## src/rtl/sum_drain.sv

```systemverilog
`default_nettype none
// +----------------------------------------------------------------------------+
// | Module   : sum_drain                                                       |
// | Purpose  : Drains a sum RAM, quantizes each word and streams it out.       |
// | Revision : 1.0                                                             |
// +----------------------------------------------------------------------------+
module sum_drain #(
    parameter int C_DSIZE      = 24,
    parameter int C_ASIZE      = 10,
    parameter int C_OSIZE      = 8,
    parameter int C_RD_LAT     = 3,
    parameter int C_FIFO_DEPTH = 4
) (
    input  logic               I_clk,
    input  logic               I_rst_n,
    input  logic               I_start,
    input  logic [C_ASIZE:0]   I_len,
    input  logic [4:0]         I_shift,
    output logic               O_busy,
    output logic               O_done,
    output logic [C_ASIZE-1:0] O_raddr,
    output logic               O_rd,
    input  logic [C_DSIZE-1:0] I_rdata,
    output logic [C_OSIZE-1:0] O_data,
    output logic               O_valid,
    input  logic               I_ready
);

    localparam int C_PW = (C_FIFO_DEPTH > 1) ? $clog2(C_FIFO_DEPTH) : 1;
    localparam int C_CW = $clog2(C_FIFO_DEPTH + C_RD_LAT + 1) + 1;
    localparam logic signed [C_DSIZE:0] C_QMAX = (C_DSIZE+1)'((1 << (C_OSIZE-1)) - 1);
    localparam logic signed [C_DSIZE:0] C_QMIN = (C_DSIZE+1)'(-(1 << (C_OSIZE-1)));

    typedef enum logic [1:0] {
        S_IDLE  = 2'd0,
        S_RUN   = 2'd1,
        S_FLUSH = 2'd2
    } state_t;

    state_t               state_q;
    logic                 busy_q;
    logic                 done_q;
    logic [C_ASIZE:0]     len_q;
    logic [C_ASIZE:0]     rd_cnt_q;
    logic [4:0]           shift_q;
    logic [C_ASIZE-1:0]   raddr_q;
    logic [C_RD_LAT-1:0]  pipe_q;
    logic [C_OSIZE-1:0]   mem_q [C_FIFO_DEPTH];
    logic [C_PW-1:0]      wr_ptr_q;
    logic [C_PW-1:0]      rd_ptr_q;
    logic [C_CW-1:0]      cnt_q;

    logic [C_CW-1:0]      w_inflight;
    logic [C_CW-1:0]      w_load;
    logic                 w_rd;
    logic                 w_pop;
    logic                 w_push;
    logic                 w_last_rd;
    logic signed [C_DSIZE:0] w_ext;
    logic signed [C_DSIZE:0] w_half;
    logic signed [C_DSIZE:0] w_rnd;
    logic signed [C_DSIZE:0] w_shr;
    logic [C_OSIZE-1:0]   w_q;

    function automatic logic [C_PW-1:0] f_inc(input logic [C_PW-1:0] p);
        return (p == C_PW'(C_FIFO_DEPTH-1)) ? '0 : p + C_PW'(1);
    endfunction

    always_comb begin
        w_inflight = '0;
        for (int i = 0; i < C_RD_LAT; i++) begin
            w_inflight = w_inflight + C_CW'(pipe_q[i]);
        end
    end

    // A slot is reserved for every read from issue until its word is popped,
    // so the FIFO can never be written while full.
    assign O_valid   = (cnt_q != '0);
    assign w_pop     = O_valid && I_ready;
    assign w_push    = pipe_q[C_RD_LAT-1];
    assign w_load    = w_inflight + cnt_q - C_CW'(w_pop);
    assign w_rd      = (state_q == S_RUN) && (w_load < C_CW'(C_FIFO_DEPTH));
    assign w_last_rd = (rd_cnt_q == len_q - (C_ASIZE+1)'(1));

    assign O_rd    = w_rd;
    assign O_raddr = w_rd ? rd_cnt_q[C_ASIZE-1:0] : raddr_q;
    assign O_busy  = busy_q;
    assign O_done  = done_q;
    assign O_data  = mem_q[rd_ptr_q];

    // Round-half-up in one extra bit, then shift and saturate.
    always_comb begin
        w_ext  = {I_rdata[C_DSIZE-1], I_rdata};
        w_half = (shift_q == 5'd0) ? '0 : ((C_DSIZE+1)'(1) << (shift_q - 5'd1));
        w_rnd  = w_ext + w_half;
        w_shr  = w_rnd >>> shift_q;
        if (32'(shift_q) >= C_DSIZE) begin
            w_q = I_rdata[C_DSIZE-1] ? '1 : '0;
        end else if (w_shr > C_QMAX) begin
            w_q = C_QMAX[C_OSIZE-1:0];
        end else if (w_shr < C_QMIN) begin
            w_q = C_QMIN[C_OSIZE-1:0];
        end else begin
            w_q = w_shr[C_OSIZE-1:0];
        end
    end

    always_ff @(posedge I_clk or negedge I_rst_n) begin
        if (!I_rst_n) begin
            state_q  <= S_IDLE;
            busy_q   <= 1'b0;
            done_q   <= 1'b0;
            len_q    <= '0;
            rd_cnt_q <= '0;
            shift_q  <= '0;
            raddr_q  <= '0;
        end else begin
            done_q <= 1'b0;
            if (done_q) begin
                busy_q <= 1'b0;
            end
            case (state_q)
                S_IDLE: begin
                    if (I_start && !busy_q) begin
                        busy_q   <= 1'b1;
                        len_q    <= I_len;
                        shift_q  <= I_shift;
                        rd_cnt_q <= '0;
                        if (I_len == '0) begin
                            done_q <= 1'b1;
                        end else begin
                            state_q <= S_RUN;
                        end
                    end
                end
                S_RUN: begin
                    if (w_rd) begin
                        rd_cnt_q <= rd_cnt_q + (C_ASIZE+1)'(1);
                        raddr_q  <= rd_cnt_q[C_ASIZE-1:0];
                        if (w_last_rd) begin
                            state_q <= S_FLUSH;
                        end
                    end
                end
                S_FLUSH: begin
                    if (w_pop && (cnt_q == C_CW'(1)) && (pipe_q == '0)) begin
                        state_q <= S_IDLE;
                        done_q  <= 1'b1;
                    end
                end
                default: state_q <= S_IDLE;
            endcase
        end
    end

    generate
        if (C_RD_LAT == 1) begin : g_pipe_one
            always_ff @(posedge I_clk or negedge I_rst_n) begin
                if (!I_rst_n) pipe_q <= '0;
                else          pipe_q <= w_rd;
            end
        end else begin : g_pipe_deep
            always_ff @(posedge I_clk or negedge I_rst_n) begin
                if (!I_rst_n) pipe_q <= '0;
                else          pipe_q <= {pipe_q[C_RD_LAT-2:0], w_rd};
            end
        end
    endgenerate

    always_ff @(posedge I_clk or negedge I_rst_n) begin
        if (!I_rst_n) begin
            wr_ptr_q <= '0;
            rd_ptr_q <= '0;
            cnt_q    <= '0;
            for (int i = 0; i < C_FIFO_DEPTH; i++) begin
                mem_q[i] <= '0;
            end
        end else begin
            if (w_push) begin
                mem_q[wr_ptr_q] <= w_q;
                wr_ptr_q        <= f_inc(wr_ptr_q);
            end
            if (w_pop) begin
                rd_ptr_q <= f_inc(rd_ptr_q);
            end
            cnt_q <= cnt_q + C_CW'(w_push) - C_CW'(w_pop);
        end
    end

endmodule
`default_nettype wire

```

## config.mk

```make
export PLATFORM = asap7
export DESIGN_NAME = sum_drain
export DESIGN_NICKNAME = d
export VERILOG_FILES = /design/src/rtl/sum_drain.sv
export SDC_FILE = /design/constraint.sdc
export NUM_CORES = 1
export LEC_CHECK = 0
export ABC_AREA = 1
export ABC_CLOCK_PERIOD_IN_PS = 1195
export BUFFER_PORTS_ARGS = -buffer_cell BUFx2_ASAP7_75t_R
export CAP_MARGIN = 20
export CORE_MARGIN = 1
export CORE_UTILIZATION = 40
export CORNER = BC
export CTS_BUF_LIST = BUFx4_ASAP7_75t_R
export DETAILED_ROUTE_END_ITERATION = 10
export PLACE_DENSITY = 0.64
export SETUP_SLACK_MARGIN = 5.0
export SLEW_MARGIN = 0
export SYNTH_ARGS = -nofsm -noshare
export SYNTH_HDL_FRONTEND = slang
export SYNTH_SLANG_ARGS = --single-unit
export TNS_END_PERCENT = 1
```

## constraint.sdc

```tcl
# times in ps, capacitances in fF
create_clock -name I_clk -period 1195 [get_ports I_clk]
set_input_delay 59.75 -clock I_clk [delete_from_list [all_inputs] [get_ports I_clk]]
set_output_delay 59.75 -clock I_clk [all_outputs]
set_load 5 [all_outputs]
```

==> results of run 1 <==
==> state kept, by name, summed over array words and instances, names as in the netlist <==
| register | cells |
|---|---|
| rd_cnt_q | 11 |
| cnt_q | 4 |
| len_q | 11 |
| pipe_q | 3 |
| O_busy | 1 |
| mem_q | 32 |
| wr_ptr_q | 2 |
| raddr_q | 10 |
| shift_q | 5 |
| state_q | 2 |
| rd_ptr_q | 2 |
| O_done | 1 |
==> through the flow <==
stage / power (W) / setup WS [ps] / util / hold WS, ps / area [um^2]
6_report: 0.001044 / 529.0 / 0.4375 / 23.50 / 144.9
5_1_grt: 0.001086 / 507.0 / 0.4375 / 20.06 / 144.9
4_1_cts: 0.001044 / 541.4 / 0.4367 / 21.54 / 144.6
3_5_place_dp: 0.0009844 / 544.3 / 0.4322 / 39.20 / 143.1
3_3_place_gp: 0.0009802 / 550.0 / 0.4322 / 38.22 / 143.1
2_1_floorplan: 0.0009061 / 724.5 / - / 37.49 / 138.3
==> synthesized netlist by cell type, types with 4 or more instances <==
master / count
INVx2: 9
XNOR2x2: 4
AND4x1: 5
BUFx2: 37
BUFx6f: 4
OR5x1: 14
AO221x1: 4
OAI21x1: 99
NOR2x1: 155
AND2x2: 34
OAI22x1: 4
BUFx3: 5
NAND3x1: 20
AO32x1: 6
OR2x2: 6
DFFASRHQNx1: 84
AO21x1: 112
INVx1: 157
NAND2x2: 9
XOR2x2: 44
NAND2x1: 107
OR4x1: 5
NOR3x1: 6
AOI21x1: 137
AND3x1: 34
OA21x2: 13
OR3x1: 6
NOR2x2: 12
==> worst paths after layout <==
path,startpoint,to,slack (ps)
worst min register to register,pipe_q[1],pipe_q[2],37
max in group asynchronous,I_rst_n,shift_q[4],1067
worst max-delay path,shift_q[4],mem_q[17],529
worst min-delay path,I_len[8],len_q[8],23
worst max register to register,shift_q[4],mem_q[17],529
min in group asynchronous,I_rst_n,cnt_q[0],34
==> layout by cell type, fill, tap and decap left out, drive strengths merged, types with 2 or more instances in the layout <==
cell type	count
AND2	35
AND3	36
AND4	6
AND5	3
AO21	114
AO22	2
AO221	4
AO32	6
AOI21	137
AOI211	2
BUF	81
DFFASRHQN	84
FA	3
INV	175
MAJ	3
NAND2	116
NAND3	20
NOR2	167
NOR3	6
OA21	13
OAI21	99
OAI22	4
OR2	6
OR3	6
OR4	5
OR5	14
TIEHI	84
XNOR2	4
XOR2	44
==> per-layer routing <==
layer / wire length (um) / global-route usage / vias up
M6: 0 / 0 / 0
M4: 233 / 0.01609 / 61
M5: 73 / 0.01442 / 0
M3: 1449 / 0.1803 / 467
M1: - / - / 3963
M7: 0 / 0 / -
M2: 1149 / 0.2063 / 5448
==> cells by family (layout without fill, tap and decap cells) <==
logic type,count (synthesis),in the layout,share of synthesized area
AOI/OAI and AO/OA,383,383,0.3089
xor gates and xnor gates,48,48,0.05716
adders and majority gates,6,6,0.007470
buffers and inverters,220,256,0.08812
DFF,84,84,0.2364
other,1,84,0.0003248
and+or+nand+nor,420,420,0.3016
==> cell type report <==
type                    count  share of cell area
well taps                 134             0.02697
flip-flops and latches     84              0.2198
inverters                 170             0.05313
tie cells                  84             0.02536
clock inverters             5            0.002516
multi-input cells         857              0.6276
clock buffers              11            0.007749
repair buffers             70             0.03693
==> report_power, final <==
part / leakage (nW) / internal, W / switching (W)
registers: 9.79 / 0.000157 / 0.0000519
clock network: 1.08 / 0.0000239 / 0.0000366
logic: 70.1 / 0.000309 / 0.000465
==> results_dict.tcl, run 1 <==
set metrics [dict create \
    status "finished, final reports clean" \
    cp-end-kind "register" \
    crit_path_start_kind "register" \
    yosysTopAreaCellShare 0.2364 \
    row_count 67 \
    fin_crit_ps 666.0 \
    grt_pass1_vias 9082 \
    htree_levels 3 \
    crit_top_cell "OAI21x1" \
    required_ps 1229 \
    avgSynthCellArea_um2 0.1159 \
    place_inst 1398 \
    fin_nets 1323 \
    fill_cells 1788 \
    skew_ps 3.251 \
    relSlewSlack 0.3684 \
    setup_viol 0 \
    synth_top_cell_by_area "DFFASRHQNx1" \
    drive_above_1_share 0.1811 \
    rsz0062_at_grt "false" \
    synth_flop_cell "DFFASRHQNx1" \
    dp_hpwl_um 2354 \
    drt-wirelength-per-cell_um 2.054 \
    hold_viol_final 0 \
    syn_to_final_growth_pct 7.578 \
    vias 9939 \
    first_pass_iters 4 \
    crit_slowest_cell "INVx1" \
    min_path_cells 2 \
    regArea_um2 31.84 \
    critical_path_depth 22 \
    fp.dieH_um 20.35 \
    cts_inserted_buffers 9 \
    ios 66 \
    cts_tree "done" \
    cp.arrival_ps 700 \
    clock_latency_ps 48 \
    overflow 0 \
    worstPathMaxFanout 23 \
    cts_hold_buf 0 \
    cts-root-buf "BUFx4" \
    netlist_instances 1162 \
    gp_congestion 0.5662 \
    slew_violations 0 \
    critPathMaxStageDelay_ps 114 \
    rr_worst_depth 22 \
    tightest_slew_ps 202.1 \
    vias_per_cell 7.024 \
    synth-seq-area-share 0.2364 \
    p_leak_nw 80.93 \
    port_buffers 65 \
    yosysUniqueCellTypes 44 \
    drt_iter0_drc 142 \
    hold_path_class "in2reg" \
    drc 0 \
    multiInputGateArea_um2 90.92 \
    ys_ff_latch 84 \
    max_freq_ghz 1.502 \
    clock_path_buffers 2 \
    drtAntennaViolNets 0 \
    antennaDiodeCount 0 \
    die_w_um 20.35 \
    path_buf_inv 6 \
    clkSinkCount 84 \
    async_flop_share 1.000 \
    yosys_warnings 1 \
    cts_setup_buffers 0 \
    clkTransAtPathRegs_ps 19 \
    track_usage 0.08619 \
    wl_um 2906 \
    grt_max_degree 44 \
    fin_crit_sh 0.5573 \
    drv_cap 0 \
    crit_family "buffers and inverters" \
    crit_chain "INVx1 -> NOR2x1 -> FAx1 -> INVx1 -> AOI21x1 -> OAI21x1 -> INVx1 -> NOR3x1 -> OAI21x1 -> INVx2 -> OAI21x1 -> AND2x4 -> NOR2x2 -> INVx2 -> OAI21x1 -> INVx1 -> NAND3x1 -> OAI21x1 -> NAND2x1 -> AOI21x1 -> AOI21x1 -> AOI21x1" \
    final.setup.tns_ps 0 \
    crit_type "reg2reg" \
    start_util 0.4067 \
    dieArea_um2 414.1 \
    vdd_ir_drop_max_mv 1.853 \
    grt_pass1_wl_um 4602 \
    fin_cells 1415 \
    syn-cell-area_um2 134.7 \
    postCtsResizedCells 0 \
    synthTopCellsByArea "DFFASRHQNx1 (24%), AOI21x1 (12%), NOR2x1 (10%)" \
    power_density_nw_per_um2 7207 \
    coreArea_um2 331.2 \
]
Power figures use the tool's default switching activity.
==> run 2: changes to the inputs <==
Settings changed: ABC_CLOCK_PERIOD_IN_PS 1195 to 550, PLACE_DENSITY 0.64 to 0.66.
Clock period 1195 ps to 550 ps, I/O delays scaled along.
==> results_dict.tcl, run 2 (synthesis results as in run 1) <==
set metrics [dict create \
    final.setup.tns_ps 0 \
    start_util 0.4067 \
    pre_cts_ws_ps 31.50 \
    ios 66 \
    largest_reg_flops 32 \
    vias 10178 \
    cts-root-buf "BUFx4" \
    p_int_w 0.001066 \
    layout_common_cells "INVx1 (157), NOR2x1 (155), AOI21x1 (137), AO21x1 (112), NAND2x1 (107)" \
    relSlewSlack 0.5481 \
    pwr-share-seq 0.191 \
    grt_pass1_wl_um 4634 \
    dp_hpwl_um 2405 \
    place_area_um2 144.4 \
    cts_tree "done" \
    max_freq_ghz 1.942 \
    power_density_nw_per_um2 15460 \
    finalHoldWorstSlack_ps 0.5193 \
    cp.arrival_ps 550 \
    clkTransAtPathRegs_ps 21 \
    fin_crit_ps 515.0 \
    switching_share 0.5344 \
    fin_crit_sh 0.9364 \
    crit_path_start_kind "register" \
    crit_type "reg2reg" \
    dieArea_um2 414.1 \
    power_frac_clock 0.060 \
    status "finished, final reports clean" \
    port_buffers 65 \
    largestRegisters "mem_q (32), len_q (11), rd_cnt_q (11)" \
    final_cell_area_um2 148.1 \
    p_leak_nw 83.00 \
    skew_ps 3.836 \
    grt_pass1_vias 9231 \
    hold_viol_final 0 \
    hold_path_class "in2async" \
    clock_latency_ps 49 \
    drv_cap 0 \
    cp-end-kind "register" \
    wl_um 2923 \
    worstPathMaxFanout 34 \
    coreArea_um2 331.2 \
    clkSinkCount 84 \
    dr_wl_m4_um 216 \
    gp_congestion 0.5892 \
    setup_viol 0 \
    row_count 67 \
    cts_inserted_buffers 9 \
    track_usage 0.08677 \
    fp.dieH_um 20.35 \
    largest_register "mem_q" \
    layout_commonest_cell "INVx1" \
    drive_above_1_share 0.2041 \
    netSwitchingPower_w 0.001224 \
    vias_per_cell 7.010 \
    fin_nets 1360 \
    overflow 0 \
    vdd_ir_drop_max_mv 3.260 \
    postCtsResizedCells 0 \
    drc 0 \
    drt-wirelength-per-cell_um 2.013 \
    die_w_um 20.35 \
    setup_slack_ps 34.95 \
    m3_length_um 1471 \
    required_ps 585 \
    syn_to_final_growth_pct 9.993 \
    clock_path_buffers 2 \
    m2_length_um 1169 \
    antennaDiodeCount 0 \
    tightest_slew_ps 144.6 \
    power_w 0.002290 \
    htree_levels 3 \
    pwr-share-comb 0.750 \
    slew_violations 0 \
    drtAntennaViolNets 0 \
    rsz0062_at_grt "false" \
    first_pass_iters 4 \
    grt_max_degree 52 \
    drt_iter0_drc 177 \
]
-- run 2: cell count changes in the layout (fill, tap and decap cells not counted), sizes merged --
cell,change
CKINVDC,+1
INV,+1
BUF,+35
-- run 2: final timing paths --
kind / from / end / slack, ps / depth (start not counted)
max: shift_q[2] / mem_q[3] / 35 / 24
min: I_rst_n / cnt_q[1] / 0.5 / 2
max reg2reg: shift_q[2] / mem_q[3] / 35 / 24
min reg2reg: pipe_q[1] / pipe_q[2] / 36 / 1
max in group asynchronous: I_rst_n / raddr_q[6] / 452 / 3
min in group I_clk: I_len[0] / len_q[0] / 2 / 3
-- run 2: cell type report --
cell class / instances / area, um^2
sequential: 84 / 31.84
clock inverter: 7 / 0.8165
tie: 84 / 3.674
tap: 134 / 3.907
inverter: 170 / 7.698
clock buffer: 9 / 0.9185
multi-input combinational: 857 / 90.92
timing repair buffer: 107 / 8.354
fill: 1773 / 183.0
-- run 2: per-stage QoR --
step,utilization,cells
3_5_place_dp,0.4359,1410
4_1_cts,0.4456,1446
6_report,0.4473,1452
2_1_floorplan,-,1245
3_3_place_gp,0.4359,1410
5_1_grt,0.4473,1452
-- run 2: power by group through the flow --
stage | clock network, W | logic, W | registers [W]
floorplan | 0 | 0.00155 | 0.000416
finish | 0.000137 | 0.00172 | 0.000437
global route | 0.000145 | 0.00179 | 0.000444
global placement | 0 | 0.00169 | 0.000444
CTS | 0.000139 | 0.00170 | 0.000438
detailed placement | 0 | 0.00170 | 0.000444
-- run 2: per-layer routing --
metal	vias up	GRT usage	part of all wire
M6	0	0	0
M7	-	0	0
M1	4038	-	-
M5	0	0.01442	0.023
M2	5634	0.2091	0.40
M4	56	0.01676	0.074
M3	450	0.1799	0.50
-- run 2: critical path, cell delays in order (launching register included) --
cell,delay [ps]
DFFASRHQNx1,57
BUFx6f,30
NAND3x1,35
NOR2x1,22
OAI21x1,20
XOR2x2,31
NAND2x2,14
OAI21x1,16
NAND2x1,17
NOR2x1,18
OAI21x1,16
INVx1,9
OAI21x1,14
AOI21x1,12
OAI21x1,17
AOI21x1,15
OAI21x1,15
NAND2x1,15
AOI21x1,12
NOR2x1,11
NAND3x1,13
OAI21x1,23
NAND2x1,18
AOI21x1,17
AOI21x1,12
-- run 2: what timing repair did --
item / 4_1_cts / 5_1_grt
setup buffers: 0 / 2
hold endpoints to repair: 29 / 4
endpoints found under the setup margin: 0 / 28
hold buffers: 20 / 4
==> run 3: changes to the inputs <==
Settings changed: CTS_BUF_LIST BUFx4_ASAP7_75t_R to default.
==> results_dict.tcl, run 3 (synthesis results as in run 1) <==
set metrics [dict create \
    final.setup.tns_ps 0 \
    largest_register "mem_q" \
    place_area_um2 144.4 \
    cts_inserted_buffers 9 \
    postCtsResizedCells 0 \
    layout_commonest_cell "INVx1" \
    drv_cap 0 \
    clock_latency_ps 49 \
    drt_iter0_drc 191 \
    clkTransAtPathRegs_ps 21 \
    fin_crit_sh 0.9417 \
    setup_viol 0 \
    max_freq_ghz 1.931 \
    largest_reg_flops 32 \
    htree_levels 3 \
    port_buffers 65 \
    dieArea_um2 414.1 \
    worstPathMaxFanout 34 \
    cts_tree "done" \
    vias_per_cell 7.047 \
    syn_to_final_growth_pct 10.41 \
    crit_path_end "mem_q[17]" \
    cp-end-kind "register" \
    clkSinkCount 84 \
    slew_violations 0 \
    crit_top_cell "OAI21x1" \
    drt-wirelength-per-cell_um 2.021 \
    grt_max_degree 52 \
    hold_viol_final 1 \
    relSlewSlack 0.5461 \
    m2_length_um 1158 \
    fill_cells 1769 \
    grt_pass1_wl_um 4642 \
    die_w_um 20.35 \
    wl_um 2941 \
    critPathMaxStageDelay_ps 57 \
    power_w 0.002315 \
    r2r-end "mem_q[17]" \
    coreArea_um2 331.2 \
    crit_path_start_kind "register" \
    dr_wl_m4_um 230 \
    drtAntennaViolNets 0 \
    fin_nets 1363 \
    multiInputGateArea_um2 90.92 \
    gp_congestion 0.5892 \
    clock_path_buffers 2 \
    switching_share 0.5291 \
    fin_crit_ps 518.0 \
    vias 10254 \
    pwr-share-seq 0.189 \
    crit_path_start "shift_q[2]" \
    p_int_w 0.001090 \
    netSwitchingPower_w 0.001225 \
    track_usage 0.08704 \
    cts-root-buf "BUFx4" \
    start_util 0.4067 \
    tightest_slew_ps 145.2 \
    violations "hold timing" \
    cp.arrival_ps 553 \
    crit-reg2reg-launch "shift_q[2]" \
    power_frac_clock 0.070 \
    dp_hpwl_um 2405 \
    vdd_ir_drop_max_mv 3.838 \
    first_pass_iters 4 \
    finalHoldWorstSlack_ps -0.09426 \
    hold_path_class "in2async" \
    status "finished, violations left" \
    final_cell_area_um2 148.7 \
    overflow 0 \
    m3_length_um 1476 \
    r2r_slack_ps 32 \
    p_leak_nw 83.52 \
    antennaDiodeCount 0 \
    row_count 67 \
    required_ps 586 \
    drc 0 \
    layout_common_cells "INVx1 (157), NOR2x1 (155), AOI21x1 (137), AO21x1 (112), NAND2x1 (107)" \
    skew_ps 3.378 \
    rsz0062_at_grt "false" \
    grt_pass1_vias 9246 \
    crit_slowest_cell "DFFASRHQNx1" \
    pwr-share-comb 0.742 \
    rr_worst_depth 24 \
    regArea_um2 31.84 \
    power_density_nw_per_um2 15570 \
    crit_chain "BUFx6f -> NAND3x1 -> NOR2x1 -> OAI21x1 -> XOR2x2 -> NAND2x2 -> OAI21x1 -> NAND2x1 -> NOR2x1 -> OAI21x1 -> INVx1 -> OAI21x1 -> AOI21x1 -> OAI21x1 -> AOI21x1 -> OAI21x1 -> NAND2x1 -> AOI21x1 -> NOR2x1 -> NAND3x1 -> OAI21x1 -> NAND2x1 -> AOI21x1 -> AOI21x1" \
    ios 66 \
    fp.dieH_um 20.35 \
    drive_above_1_share 0.2059 \
    crit_type "reg2reg" \
    largestRegisters "mem_q (32), len_q (11), rd_cnt_q (11)" \
]
run 3: worst min path at each step:
| stage | start | endpoint |
|---|---|---|
| 2_1_floorplan | I_rst_n | O_busy |
| 6_report | I_rst_n | cnt_q[1] |
| 4_1_cts | I_len[1] | len_q[1] |
| 5_1_grt | I_len[6] | len_q[6] |
| 3_3_place_gp | pipe_q[1] | pipe_q[2] |
| 3_5_place_dp | pipe_q[1] | pipe_q[2] |
run 3: worst max-delay path, delay by kind of cell, from the launching register on:
kind                      cells  cell delay (ps)
xor gates and xnor gates      1               31
and+or+nand+nor               9              165
DFF                           1               57
AOI/OAI and AO/OA            12              191
buffers and inverters         2               39
run 3: metal layers:
layer | GRT usage | share of wire | vias up
M5 | 0.01501 | 0.026 | 0
M1 | - | - | 4044
M6 | 0 | 0 | 0
M2 | 0.2091 | 0.39 | 5640
M4 | 0.01732 | 0.078 | 58
M7 | 0 | 0 | -
M3 | 0.1802 | 0.50 | 512
run 3: metrics by stage:
step           utilization  setup WS, ps  hold slack, ps  std cells
6_report            0.4490         32.04        -0.09426       1455
2_1_floorplan            -         79.47           10.60       1245
4_1_cts             0.4466         29.39         0.06822       1446
3_3_place_gp        0.4359         36.58           38.12       1410
5_1_grt             0.4490         14.71          0.1957       1455
3_5_place_dp        0.4359         31.50           38.66       1410
run 3: area by class of cell:
| cell class | instances | area share |
|---|---|---|
| timing repair buffer | 110 | 0.05765 |
| inverter | 170 | 0.05177 |
| tie | 84 | 0.02471 |
| multi-input combinational | 857 | 0.6114 |
| clock buffer | 11 | 0.009315 |
| sequential | 84 | 0.2141 |
| tap | 134 | 0.02628 |
| clock inverter | 5 | 0.004706 |
run 3: repair_timing:
item,in CTS,in global routing
setup buffers,0,2
endpoints found under the hold margin,29,7
hold buffers,20,7
setup endpoints to repair,0,28
run 3: power groups by stage:
stage / sequential (W) / combinational [W] / clock [W]
final: 0.000436 / 0.00172 / 0.000161
after global routing: 0.000444 / 0.00179 / 0.000169
after CTS: 0.000438 / 0.00170 / 0.000163
after detailed placement: 0.000444 / 0.00170 / 0
after global placement: 0.000444 / 0.00169 / 0
after floorplan: 0.000416 / 0.00155 / 0
